File: config.mk
export PLATFORM = asap7
export DESIGN_NAME = mac_accum
export DESIGN_NICKNAME = d
export VERILOG_FILES = /design/src/rtl/dsp_pkg.sv /design/src/rtl/mac_accum.sv
export SDC_FILE = /design/constraint.sdc
export NUM_CORES = 1
export LEC_CHECK = 0
export BUFFER_PORTS_ARGS = -buffer_cell BUFx4_ASAP7_75t_R
export CORE_UTILIZATION = 45
export CORNER = TC
export CTS_CLUSTER_DIAMETER = 15
export DETAILED_ROUTE_END_ITERATION = 7
export GPL_TIMING_DRIVEN = 0
export PLACE_DENSITY = 0.65
export SLEW_MARGIN = 20
export SYNTH_ARGS = -nofsm -noshare
export SYNTH_HDL_FRONTEND = slang
export SYNTH_SLANG_ARGS = --single-unit
File: constraint.sdc
# times in ps, capacitances in fF
create_clock -name clock -period 800 [get_ports clock]
set_input_delay 80 -clock clock [delete_from_list [all_inputs] [get_ports clock]]
set_output_delay 80 -clock clock [all_outputs]
set_load 5 [all_outputs]
File: src/rtl/dsp_pkg.sv
// dsp_pkg: widths and state encoding shared by the dot-product datapath
// (multiplier array and mac_accum).
//   DATA_WID : multiplier operand width
//   SIZE     : products summed per dot product
//   ACC_WID  : accumulator width, wide enough that SIZE full-scale products never wrap
//   state_e  : mac_accum FSM encoding
package dsp_pkg;

  localparam int DATA_WID = 16;
  localparam int SIZE     = 8;
  localparam int ACC_WID  = 2*DATA_WID + $clog2(SIZE);

  typedef enum logic [1:0] {
    ST_IDLE = 2'd0,
    ST_ACC  = 2'd1,
    ST_HOLD = 2'd2
  } state_e;

endpackage

File: src/rtl/mac_accum.sv
// mac_accum: sums SIZE signed products into one dot product and hands it
// downstream over a valid/ready pair.
//
// state | meaning
// ------+----------------------------------------------------------
// IDLE  | no partial sum; next accepted product starts a vector
// ACC   | partial sum in acc, cnt products taken so far
// HOLD  | out_data holds a finished dot product until out_ready
//
// Ports
//   clock, rst_n     : clock, async active-low reset
//   flush            : synchronous abort of the current vector
//   in_valid/in_ready/in_data    : product input (2*DATA_WID signed)
//   out_valid/out_ready/out_data : dot product output (ACC_WID signed)
//   busy             : partial sum in progress (state ACC)
module mac_accum
  import dsp_pkg::*;
#(
  parameter  int DATA_WID = dsp_pkg::DATA_WID,
  parameter  int SIZE     = dsp_pkg::SIZE,
  localparam int ACC_WID  = 2*DATA_WID + $clog2(SIZE)
) (
  input  logic                  clock,
  input  logic                  rst_n,
  input  logic                  flush,
  input  logic                  in_valid,
  output logic                  in_ready,
  input  logic [2*DATA_WID-1:0] in_data,
  output logic                  out_valid,
  input  logic                  out_ready,
  output logic [ACC_WID-1:0]    out_data,
  output logic                  busy
);

  localparam int CNT_WID = $clog2(SIZE) + 1;
  localparam logic [CNT_WID-1:0] CNT_LAST = CNT_WID'(SIZE - 1);

  state_e                     state;
  logic signed [ACC_WID-1:0]  acc;
  logic        [CNT_WID-1:0]  cnt;
  logic signed [ACC_WID-1:0]  prod_ext;
  logic                       xfer;

  assign prod_ext = ACC_WID'($signed(in_data));

  // In HOLD a new product may only enter while the result leaves, so the
  // pending output is never overwritten.
  always_comb begin
    in_ready = 1'b1;
    if (flush)
      in_ready = 1'b0;
    else if (state == ST_HOLD)
      in_ready = out_ready;
  end

  assign xfer = in_valid && in_ready;
  assign busy = (state == ST_ACC);

  always_ff @(posedge clock or negedge rst_n) begin
    if (!rst_n) begin
      state     <= ST_IDLE;
      acc       <= '0;
      cnt       <= '0;
      out_data  <= '0;
      out_valid <= 1'b0;
    end else if (flush) begin
      state     <= ST_IDLE;
      acc       <= '0;
      cnt       <= '0;
      out_valid <= 1'b0;
    end else begin
      case (state)
        ST_IDLE: begin
          if (xfer) begin
            if (SIZE == 1) begin
              out_data  <= prod_ext;
              out_valid <= 1'b1;
              cnt       <= '0;
              state     <= ST_HOLD;
            end else begin
              acc   <= prod_ext;
              cnt   <= CNT_WID'(1);
              state <= ST_ACC;
            end
          end
        end

        ST_ACC: begin
          if (xfer) begin
            if (cnt == CNT_LAST) begin
              out_data  <= acc + prod_ext;
              out_valid <= 1'b1;
              cnt       <= '0;
              state     <= ST_HOLD;
            end else begin
              acc <= acc + prod_ext;
              cnt <= cnt + 1'b1;
            end
          end
        end

        ST_HOLD: begin
          if (out_ready) begin
            out_valid <= 1'b0;
            state     <= ST_IDLE;
            // xfer implies out_ready here: start the next vector with no bubble.
            if (xfer) begin
              if (SIZE == 1) begin
                out_data  <= prod_ext;
                out_valid <= 1'b1;
                cnt       <= '0;
                state     <= ST_HOLD;
              end else begin
                acc   <= prod_ext;
                cnt   <= CNT_WID'(1);
                state <= ST_ACC;
              end
            end
          end
        end

        default: begin
          state     <= ST_IDLE;
          acc       <= '0;
          cnt       <= '0;
          out_valid <= 1'b0;
        end
      endcase
    end
  end

endmodule

File: asap7_excerpts/config.mk
# From asap7/config.mk (excerpt)
# A value set with ?= is a default, which the design's own settings replace.
export DONT_USE_CELLS          = *x1p*_ASAP7* *xp*_ASAP7*
export DONT_USE_CELLS          += SDF* ICG*
export MIN_ROUTING_LAYER       ?= M2
export MIN_CLK_ROUTING_LAYER   ?= M4
export MAX_ROUTING_LAYER       ?= M7
File: asap7_excerpts/tech.lef
# From asap7/lef/asap7_tech_1x_201209.lef (excerpt)
LAYER M2
  TYPE ROUTING ;
  DIRECTION HORIZONTAL ;
  WIDTH 0.018 ;
  PITCH 0.045 0.036 ;
END M2
LAYER M3
  TYPE ROUTING ;
  DIRECTION VERTICAL ;
  PITCH 0.036 ;
  WIDTH 0.018 ;
END M3
LAYER M4
  TYPE ROUTING ;
  DIRECTION HORIZONTAL ;
  PITCH 0.048 ;
  WIDTH 0.024 ;
END M4
LAYER M5
  TYPE ROUTING ;
  DIRECTION VERTICAL ;
  PITCH 0.048 ;
  WIDTH 0.024 ;
END M5
LAYER M6
  TYPE ROUTING ;
  DIRECTION HORIZONTAL ;
  PITCH 0.064 ;
  WIDTH 0.032 ;
END M6
LAYER M7
  TYPE ROUTING ;
  DIRECTION VERTICAL ;
  PITCH 0.064 ;
  WIDTH 0.032 ;
  TYPE ROUTING ;
  DIRECTION VERTICAL ;
END M7
# From asap7/lef/asap7sc7p5t_28_R_1x_220121a.lef (excerpt)
SITE asap7sc7p5t
  CLASS CORE ;
  SIZE 0.054 BY 0.270 ;
END asap7sc7p5t
File: asap7_excerpts/setRC.tcl
# From asap7/setRC.tcl (excerpt)
# Resistance in kohm and capacitance in fF, per um of wire. Final timing uses extracted values instead.
set_layer_rc -layer M2 -resistance 4.62311E-02 -capacitance 1.84542E-01
set_layer_rc -layer M3 -resistance 3.63251E-02 -capacitance 1.53955E-01
set_layer_rc -layer M4 -resistance 2.03083E-02 -capacitance 1.89434E-01
set_layer_rc -layer M5 -resistance 1.93005E-02 -capacitance 1.71593E-01
set_layer_rc -layer M6 -resistance 1.18619E-02 -capacitance 1.76146E-01
set_layer_rc -layer M7 -resistance 1.25311E-02 -capacitance 1.47030E-01
set_wire_rc -signal -resistance 3.23151E-02 -capacitance 1.73323E-01
set_wire_rc -clock -resistance 5.13971E-02 -capacitance 1.44549E-01
File: asap7_excerpts/cells.lib
/* Parts of the Liberty data used for synthesis and timing (excerpt, values as in the source). It
   holds, for a selection of cell families, the type with the most instances after synthesis of run
   1. Some cells of the worst setup path after synthesis of run 1 are included. Delay tables are
   given for some arcs of that path, cut to the rows and columns near its slews and loads. Where
   several tables fit an arc's edges, the slowest sets its delay; tables that set no delay on this
   path are left out. The other tables are samples, cut to their first index points. Units and
   nominal conditions, the same in each file, are given once. Everything else is left out. */
/* asap7/lib/NLDM/asap7sc7p5t_AO_RVT_TT_nldm_211120.lib.gz */
library (asap7sc7p5t_AO_RVT_TT_nldm_211120) {
  delay_model : table_lookup;
  capacitive_load_unit (1,ff);
  leakage_power_unit : "1pW";
  time_unit : "1ps";
  voltage_unit : "1V";
  nom_temperature : 25;
  nom_voltage : 0.7;
  operating_conditions (PVT_0P7V_25C) {
    process : 1;
    temperature : 25;
    voltage : 0.7;
  }
  lu_table_template (delay_template_7x7_x1) {
    variable_1 : input_net_transition;
    variable_2 : total_output_net_capacitance;
  }
  cell (AO21x1_ASAP7_75t_R) {
    area : 0.08748;
    leakage_power () {
      value : 121.333;
    }
    pin (Y) {
      direction : output;
      function : "(A1 * A2) + (B)";
      timing () {
        related_pin : "A2";
        timing_sense : positive_unate;
        timing_type : combinational;
        cell_rise (delay_template_7x7_x1) {
          index_1 ("5, 10");
          index_2 ("0.72, 1.44");
          values ( \
            "16.8038, 20.1051", \
            "18.3292, 21.6238" \
          );
        }
      }
    }
    pin (A1) {
      direction : input;
      capacitance : 0.556025;
    }
    pin (A2) {
      direction : input;
      capacitance : 0.57002;
    }
    pin (B) {
      direction : input;
      capacitance : 0.570737;
    }
  }
}
/* asap7/lib/NLDM/asap7sc7p5t_INVBUF_RVT_TT_nldm_220122.lib.gz */
library (asap7sc7p5t_INVBUF_RVT_TT_nldm_211120) {
  cell (INVx1_ASAP7_75t_R) {
    area : 0.04374;
    leakage_power () {
      value : 51.1588;
    }
    pin (Y) {
      direction : output;
      function : "!A";
    }
    pin (A) {
      direction : input;
      capacitance : 0.619928;
    }
  }
}
/* asap7/lib/NLDM/asap7sc7p5t_OA_RVT_TT_nldm_211120.lib.gz */
library (asap7sc7p5t_OA_RVT_TT_nldm_211120) {
  lu_table_template (delay_template_7x7_x1) {
    variable_1 : input_net_transition;
    variable_2 : total_output_net_capacitance;
  }
  cell (OA21x2_ASAP7_75t_R) {
    area : 0.10206;
    pin (Y) {
      direction : output;
      function : "(A1 * B) + (A2 * B)";
      timing () {
        related_pin : "A2";
        timing_sense : positive_unate;
        timing_type : combinational;
        cell_rise (delay_template_7x7_x1) {
          index_1 ("20, 40");
          index_2 ("2.88, 5.76, 11.52");
          values ( \
            "28.7889, 35.1427, 46.9353", \
            "34.2161, 40.6171, 52.3912" \
          );
        }
      }
    }
    pin (A1) {
      direction : input;
      capacitance : 0.554684;
    }
    pin (A2) {
      direction : input;
      capacitance : 0.584891;
    }
    pin (B) {
      direction : input;
      capacitance : 0.572654;
    }
  }
}
/* asap7/lib/NLDM/asap7sc7p5t_SEQ_RVT_TT_nldm_220123.lib */
library (asap7sc7p5t_SEQ_RVT_TT_nldm_220123) {
  lu_table_template (delay_template_7x7) {
    variable_1 : input_net_transition;
    variable_2 : total_output_net_capacitance;
  }
  power_lut_template (passive_power_template_7x1) {
    variable_1 : input_transition_time;
  }
  cell (DFFASRHQNx1_ASAP7_75t_R) {
    area : 0.37908;
    leakage_power () {
      value : 288.555;
    }
    pin (QN) {
      direction : output;
      function : "IQN";
      timing () {
        related_pin : "CLK";
        timing_sense : non_unate;
        timing_type : rising_edge;
        cell_rise (delay_template_7x7) {
          index_1 ("5, 10, 20");
          index_2 ("1.44, 2.88");
          values ( \
            "56.4726, 65.0016", \
            "58.1956, 66.7304", \
            "61.5683, 70.0939" \
          );
        }
      }
    }
    pin (CLK) {
      direction : input;
      capacitance : 0.462899;
      internal_power () {
        when : "(!D * !RESETN * !SETN * !QN)";
        rise_power (passive_power_template_7x1) {
          index_1 ("5, 10");
          values ( \
            "0.267014, 0.264108" \
          );
        }
      }
    }
    pin (D) {
      direction : input;
      capacitance : 0.561679;
    }
    pin (RESETN) {
      direction : input;
      capacitance : 0.73979;
    }
    pin (SETN) {
      direction : input;
      capacitance : 1.07945;
    }
    ff (IQN,IQNN) {
      clear : "!SETN";
      clocked_on : "CLK";
      next_state : "!D";
      preset : "!RESETN";
    }
  }
}
/* asap7/lib/NLDM/asap7sc7p5t_SIMPLE_RVT_TT_nldm_211120.lib.gz */
library (asap7sc7p5t_SIMPLE_RVT_TT_nldm_211120) {
  lu_table_template (delay_template_7x7_x1) {
    variable_1 : input_net_transition;
    variable_2 : total_output_net_capacitance;
  }
  power_lut_template (power_template_7x7_x1) {
    variable_1 : input_transition_time;
    variable_2 : total_output_net_capacitance;
  }
  cell (AND2x2_ASAP7_75t_R) {
    area : 0.08748;
    leakage_power () {
      value : 149.786;
    }
    pin (Y) {
      direction : output;
      function : "(A * B)";
      timing () {
        related_pin : "A";
        timing_sense : positive_unate;
        timing_type : combinational;
        cell_fall (delay_template_7x7_x1) {
          index_1 ("10, 20");
          index_2 ("1.44, 2.88");
          values ( \
            "21.725, 24.9537", \
            "25.4196, 28.5315" \
          );
        }
      }
    }
    pin (A) {
      direction : input;
      capacitance : 0.483326;
    }
    pin (B) {
      direction : input;
      capacitance : 0.526322;
    }
  }
  cell (MAJx3_ASAP7_75t_R) {
    area : 0.1458;
    pin (Y) {
      direction : output;
      function : "(A * B) + (A * C) + (B * C)";
      timing () {
        related_pin : "B";
        timing_sense : positive_unate;
        timing_type : combinational;
        when : "(A * !C)";
        cell_fall (delay_template_7x7_x1) {
          index_1 ("10, 20, 40");
          index_2 ("1.44, 2.88");
          values ( \
            "33.5846, 36.5071", \
            "36.4279, 39.3515", \
            "42.9572, 45.852" \
          );
        }
      }
    }
    pin (A) {
      direction : input;
      capacitance : 0.597018;
    }
    pin (B) {
      direction : input;
      capacitance : 1.12882;
    }
    pin (C) {
      direction : input;
      capacitance : 0.958532;
    }
  }
  cell (XNOR2x2_ASAP7_75t_R) {
    area : 0.16038;
    leakage_power () {
      value : 236.537;
    }
    pin (Y) {
      direction : output;
      function : "(A * B) + (!A * !B)";
      internal_power () {
        related_pin : "B";
        when : "!A";
        rise_power (power_template_7x7_x1) {
          index_1 ("5, 10, 20");
          index_2 ("1.44, 2.88");
          values ( \
            "0.489691, 0.497529", \
            "0.485732, 0.493245", \
            "0.479902, 0.487415" \
          );
        }
      }
    }
    pin (A) {
      direction : input;
      capacitance : 0.972655;
    }
    pin (B) {
      direction : input;
      capacitance : 0.940348;
    }
  }
}
### The excerpt's cells in the synthesized netlist of run 1

Cells by type
* INVx1: number 103, total area 4.505 sq um
* DFFASRHQNx1: number 77, total area 29.189 sq um
* AND2x2: number 62, total area 5.424 sq um
* AO21x1: number 61, total area 5.336 sq um
* XNOR2x2: number 59, total area 9.462 sq um
* OA21x2: number 42, total area 4.287 sq um
* MAJx3: number 2, total area 0.292 sq um
* other types (38): number 333, total area 36.435 sq um
* all cells: number 739, total area 94.930 sq um

### Worst setup path after synthesis of run 1, arc by arc

Ideal clock, no wire load.

* path type: flip-flop to flip-flop
* clock arrival at the launching flip-flop: 0.0 ps

Arcs
* DFFASRHQNx1: arc CLK -> QN, edge in and out rise -> rise, input slew 0.0 ps, fanout 3, output load 2.14 fF, arc delay 58.9 ps, arrival at the output 58.9 ps
* INVx1: arc A -> Y, edge in and out rise -> fall, input slew 32.7 ps, fanout 3, output load 1.40 fF, arc delay 16.0 ps, arrival at the output 74.9 ps
* AND2x2: arc A -> Y, edge in and out fall -> fall, input slew 17.4 ps, fanout 1, output load 1.49 fF, arc delay 24.6 ps, arrival at the output 99.5 ps
* FAx1: arc CI -> CON, edge in and out fall -> rise, input slew 10.2 ps, fanout 2, output load 1.59 fF, arc delay 27.1 ps, arrival at the output 126.6 ps
* INVx1: arc A -> Y, edge in and out rise -> fall, input slew 47.7 ps, fanout 1, output load 1.13 fF, arc delay 16.8 ps, arrival at the output 143.4 ps
* MAJx3: arc B -> Y, edge in and out fall -> fall, input slew 18.6 ps, fanout 2, output load 1.35 fF, arc delay 35.8 ps, arrival at the output 179.3 ps
* OA211x2: arc B -> Y, edge in and out fall -> fall, input slew 12.5 ps, fanout 1, output load 1.11 fF, arc delay 36.7 ps, arrival at the output 216.0 ps
* OAI22x1: arc B2 -> Y, edge in and out fall -> rise, input slew 14.4 ps, fanout 4, output load 2.61 fF, arc delay 22.6 ps, arrival at the output 238.6 ps
* OA21x2: arc A2 -> Y, edge in and out rise -> rise, input slew 35.0 ps, fanout 4, output load 3.15 fF, arc delay 33.4 ps, arrival at the output 272.0 ps
* OAI21x1: arc A1 -> Y, edge in and out rise -> fall, input slew 19.8 ps, fanout 3, output load 2.02 fF, arc delay 14.8 ps, arrival at the output 286.8 ps
* AO21x1: arc A1 -> Y, edge in and out fall -> fall, input slew 23.2 ps, fanout 5, output load 3.70 fF, arc delay 36.4 ps, arrival at the output 323.2 ps
* AO21x1: arc A2 -> Y, edge in and out fall -> fall, input slew 29.0 ps, fanout 3, output load 2.39 fF, arc delay 32.1 ps, arrival at the output 355.3 ps
* XNOR2x2: arc B -> Y, edge in and out fall -> rise, input slew 20.8 ps, fanout 1, output load 0.57 fF, arc delay 30.9 ps, arrival at the output 386.2 ps
* AO21x1: arc A2 -> Y, edge in and out rise -> rise, input slew 9.1 ps, fanout 1, output load 0.56 fF, arc delay 17.3 ps, arrival at the output 403.6 ps

* data arrival time: 403.6 ps
* data required time: 780.9 ps
* path slack: 377.3 ps

==> results of run 1 <==
[final cells by class]
type                            count  area [um2]
Inverter                          105        4.65
Sequential cell                    77        29.2
Multi-Input combinational cell    525        58.7
Timing Repair Buffer               70        7.14
Buffer                             31        2.36
Tap cell                          106        3.09
Clock buffer                       12        1.37
Clock inverter                      3       0.233
Tie cell                           77        3.37
Fill cell                        1169        97.0
[report_power, final]
| group | internal, mW | switching, mW | total (mW) |
|---|---|---|---|
| clock | 0.0325 | 0.0415 | 0.0740 |
| combinational | 0.0991 | 0.0966 | 0.196 |
| sequential | 0.0937 | 0.00881 | 0.103 |
[layout by cell type, fill, tap and decap left out, types with 27 or more instances in the layout]
master / Yosys / routed
AND3x1: 27 / 27
BUFx4: 0 / 79
OA21x2: 42 / 42
TIEHIx1: 1 / 77
XNOR2x2: 59 / 59
NOR2x1: 35 / 35
AO21x1: 61 / 61
DFFASRHQNx1: 77 / 77
BUFx2: 28 / 29
AND2x2: 62 / 62
INVx1: 103 / 103
[layer usage]
metal  vias up  GRT usage
M1        2787          -
M2        4119      0.249
M3         397      0.186
M4          52     0.0227
M5           0     0.0248
M6           0          0
M7           -          0
[state kept, by name (all words and copies together), names as in the netlist]
| register | count |
|---|---|
| cnt | 4 |
| acc | 35 |
| out_valid | 1 |
| out_data | 35 |
| state | 2 |
[worst min-delay path by stage]
stage	startpoint	endpoint	slack [ps]
4_1_cts	in_data[0]	acc[0]$_DFFE_PN0P_	44
3_3_place_gp	cnt[1]$_DFFE_PN0P_	cnt[1]$_DFFE_PN0P_	63
5_1_grt	in_data[0]	acc[0]$_DFFE_PN0P_	42
3_5_place_dp	cnt[1]$_DFFE_PN0P_	cnt[1]$_DFFE_PN0P_	65
6_report	rst_n	cnt[1]$_DFFE_PN0P_	46
2_1_floorplan	rst_n	acc[0]$_DFFE_PN0P_	59
[cells by family (layout without fill, tap and decap cells)]
family / count (synthesis) / count (layout)
AOI/OAI and AO/OA: 215 / 215
adders and majority gates: 24 / 24
buffers and inverters: 136 / 221
DFF: 77 / 77
xor gates and xnor gates: 73 / 73
and+or+nand+nor: 213 / 213
other: 1 / 77
==> flow_summary.toml, run 1 <==
[worst_setup_path]
crit_slowest_cell = "DFFASRHQNx1"
regToRegSetupSlack_ps = 333
cp.depth = 13
r2r-start = "acc[0]$_DFFE_PN0P_"
end_kind = "register"
cp_data_arrival_time_ps = 515
critPathMaxStageDelay_ps = 70
crit_required_ps = 848
critPathKind = "register to register"
crit_chain = "INVx1 -> AND2x2 -> FAx1 -> INVx1 -> MAJx3 -> OA211x2 -> OAI22x1 -> OA21x2 -> OAI21x1 -> AO21x1 -> AO21x1 -> XNOR2x2 -> AO21x1"
regToRegEndpoint = "out_data[28]$_DFFE_PN0P_"
critPathMaxFanout = 5
path_common_cell = "AO21x1"
ff2ff_path_depth = 13
cp_top_family = "compound AO/OA/AOI/OAI gates"
cp_num_buf_inv = 2
startpoint = "acc[0]$_DFFE_PN0P_"
cp-endpoint = "out_data[28]$_DFFE_PN0P_"
start_kind = "register"

[synthesis]
synthCells = 739
synth_compound_area_frac = 0.256
synth-seq-cells = 77
async_reset_ff_frac = 1.00
synthTopCellsByCount = "INVx1 (103), DFFASRHQNx1 (77), AND2x2 (62)"
synthesis.area_um2 = 94.9
avgSynthCellArea_um2 = 0.128
synth_top_area_share = 0.307
synthAdderAreaFrac = 0.0342
synth_most_common_cell = "INVx1"
synth-simple-area-share = 0.204
synth_top_area_cell = "DFFASRHQNx1"
yosysWarnings = 1
yosysUniqueCellTypes = 45
synth_comb_area_leader = "compound AO/OA/AOI/OAI gates"
synth_area_leaders = "DFFASRHQNx1 (31%), XNOR2x2 (10%), AND2x2 (5.7%)"
synth_flop_cell = "DFFASRHQNx1"
synthXorXnorAreaFrac = 0.123
yosysSeqAreaShare = 0.307

[global_route]
grt_max_degree = 78
grt_remaining_overflow = 0
grt_usage = 0.0984
grt_pass1_wl_um = 3370
grt_pass1_vias = 6636

[finish]
stdcell_area_um2 = 110
diodes = 0
post-route-util = 0.532
drive_gt1_frac = 0.411
stdcell_count = 1006
syn_to_final_growth_pct = 16.0
num-nets-final = 934

[routing]
highest_layer = "M5"
drt_iter0_drc = 189
wl_m3_um = 1000
drc = 0
vias = 7355
m2_length_um = 909
dr_wl_m4_um = 227
drt.antenna.violating_nets = 0
drt-total-wl_um = 2200
vias_per_cell = 7.31
drtPass1Iterations = 4
wire_per_inst_um = 2.19

[sta]
clock.fmax_mhz = 2140
worst_pin_slew_ps = 202
period_minus_slack_ps = 467
grt_setup_unrepaired = "no"
setup_viol = 0
setup_slack_ps = 333
post-route-period-util = 0.584
fin_tns_setup_ps = 0
relSlewSlack = 0.367
maxSlewViolCount = 0
hold_viol = 0
skew_ps = 4.62
whs_ps = 46.3

[clocking]
cts_root_buf = "BUFx4"
hold_buffers = 0
cts_max_level = 3
clk_pin_slew_worst_paths_ps = 26
cts_buffers = 9
clock_latency_ps = 65
ctsResizeCount = 0
cts_sinks = 77
cts_max_path_buffers = 2
cts_tree = "done"
post_cts.repair.setup_buffers = 0

[power_and_ir_drop]
power.leakage_nw = 88.4
peakVddDrop_v = 0.000889
power_mw = 0.372
cellPowerDensity_mw_per_mm2 = 3380

[floorplanning]
rows = 53
ioPinCount = 75
initial_core_util = 0.458
die_area_um2 = 273
fp.dieH_um = 16.5
core-area_um2 = 207
die_x_um = 16.5

[placed_design]
pre_cts_slack_ps = 316
io_buffers = 70
gp_congestion = 0.562
hpwl_um = 1660
dpl_cell_area_um2 = 108
dp_cells = 991

[outcome]
status = "finished, final reports clean"

[worst_hold_path]
hp-class = "input port to asynchronous set/reset pin"

[job]
cap_violations = 0
Note: power is estimated with default switching activity, not from simulation.
==> inputs of run 2 (changes only) <==
Settings changed: PLACE_DENSITY 0.65 to 0.68.
Clock period 800 ps to 410 ps, I/O delays scaled along.
==> flow_summary.toml, run 2 (synthesis results as in run 1) <==
[power_and_ir_drop]
peakVddDrop_v = 0.00189
power_mw = 0.741
power.leakage_nw = 91.9
cellPowerDensity_mw_per_mm2 = 6600

[worst_hold_path]
worstHoldPathCells = 2
whs_endpoint = "acc[0]$_DFFE_PN0P_"
hp-class = "input port to register"
hold_start = "in_data[0]"

[clocking]
cts_root_buf = "BUFx4"
cts_max_level = 3
cts_max_path_buffers = 2
clk_pin_slew_worst_paths_ps = 29
cts_tree = "done"
clock_latency_ps = 68
cts_buffers = 9
cts_sinks = 77

[worst_setup_path]
r2r-start = "acc[0]$_DFFE_PN0P_"
regToRegSetupSlack_ps = -19
critPathKind = "register to register"
ff2ff_path_depth = 13
start_kind = "register"
end_kind = "register"
regToRegEndpoint = "out_data[34]$_DFFE_PN0P_"
crit_required_ps = 471
cp_data_arrival_time_ps = 490
critPathMaxFanout = 4
startpoint = "acc[0]$_DFFE_PN0P_"

[global_route]
m4_usage = 0.0205
grt_pass1_wl_um = 3420
grt_usage = 0.100
grt_remaining_overflow = 0
grt_pass1_vias = 6789
grt_max_degree = 78
use_m2 = 0.255
use_m3 = 0.188
grt_most_used_layer = "M2"

[floorplanning]
initial_core_util = 0.458
die_area_um2 = 273
ioPinCount = 75
rows = 53
core-area_um2 = 207
die_x_um = 16.5
fp.dieH_um = 16.5

[routing]
drt_iter0_drc = 169
dr_wl_m4_um = 213
vias_per_cell = 7.23
drt.antenna.violating_nets = 0
drtPass1Iterations = 4
vias = 7455
drt-total-wl_um = 2220
wire_per_inst_um = 2.15
wl_m3_um = 1010
drc = 0
m2_length_um = 931

[sta]
skew_ps = 6.01
maxSlewViolCount = 0
worst_pin_slew_ps = 208
setup_slack_ps = -18.7
fin_tns_setup_ps = -136
grt_setup_unrepaired = "yes"
period_minus_slack_ps = 429
setup_viol = 16
clock.fmax_mhz = 2330
post-route-period-util = 1.05
whs_ps = 4.88
hold_viol = 0
relSlewSlack = 0.351

[finish]
num-nets-final = 958
register_area_um2 = 29.2
largest_registers = "acc (35), out_data (35), cnt (4)"
diodes = 0
drive_gt1_frac = 0.431
final_common_cell = "INVx1"
multiInputGateArea_um2 = 58.8
syn_to_final_growth_pct = 18.4
final_cell_mix = "INVx1 (101), BUFx4 (79), DFFASRHQNx1 (77), TIEHIx1 (77), AND2x2 (62)"
fillers = 1166

[placed_design]
gp_congestion = 0.585
hpwl_um = 1670
io_buffers = 70
pre_cts_slack_ps = -40.0

[job]
cap_violations = 0

[outcome]
violations = "negative setup slack"
status = "finished with violations"
[run 2: changes by cell type in the layout (fill, tap and decap cells not counted), moves of 2 or more]
cell / change
BUFx3: +23
AO21x1: -2
AO21x2: +2
BUFx2: -2
BUFx6f: +2
INVx1: -2
INVx2: +2
[run 2: worst max path at each step]
stage | to | slack [ps] | depth (start not counted)
after global placement | out_data[28]$_DFFE_PN0P_ | -39 | 13
after floorplan | out_data[28]$_DFFE_PN0P_ | -7 | 13
after detailed placement | out_data[28]$_DFFE_PN0P_ | -40 | 13
after global routing | out_data[34]$_DFFE_PN0P_ | -28 | 13
final | out_data[34]$_DFFE_PN0P_ | -19 | 13
after CTS | out_data[34]$_DFFE_PN0P_ | -9 | 13
[run 2: where the power goes]
part,internal [mW],switching [mW]
logic,0.210,0.194
clock network,0.0482,0.0897
registers,0.183,0.0164
[run 2: worst max-delay path, cell delays in order, from the launching register on]
cell	delay [ps]
DFFASRHQNx1	65
INVx1	16
AND2x2	25
FAx1	29
INVx1	14
MAJx3	32
OA211x2	36
OAI22x1	25
OR4x1	26
AND3x4	31
OAI21x1	22
AO21x1	30
OR3x1	29
OA211x2	36
[run 2: area by class of cell]
type / count / area share
Inverter: 105 / 0.0416
Sequential cell: 77 / 0.260
Tap cell: 106 / 0.0275
Clock inverter: 7 / 0.00545
Buffer: 31 / 0.0211
Tie cell: 77 / 0.0300
Timing Repair Buffer: 94 / 0.0833
Multi-Input combinational cell: 525 / 0.523
Clock buffer: 9 / 0.00817
[run 2: what timing repair did]
| item | CTS | global route |
|---|---|---|
| setup buffers | 14 | 10 |
| setup endpoints to repair | 36 | 23 |
| hold buffers | 0 | 0 |
| gates resized for setup | 4 | 1 |
| endpoints found under the hold margin | 0 | 0 |
| pin swaps | 16 | 27 |
[run 2: per-stage QoR]
| step | cells | area [um2] | utilization |
|---|---|---|---|
| floorplan | 815 | 98.4 | - |
| CTS | 1021 | 112 | 0.539 |
| detailed placement | 991 | 109 | 0.524 |
| global route | 1031 | 112 | 0.543 |
| global placement | 991 | 109 | 0.524 |
| finish | 1031 | 112 | 0.543 |
[run 2: layer usage]
metal	vias up	part of all wire
M1	2836	-
M7	-	0
M2	4133	0.42
M3	433	0.45
M4	53	0.096
M6	0	0
M5	0	0.030
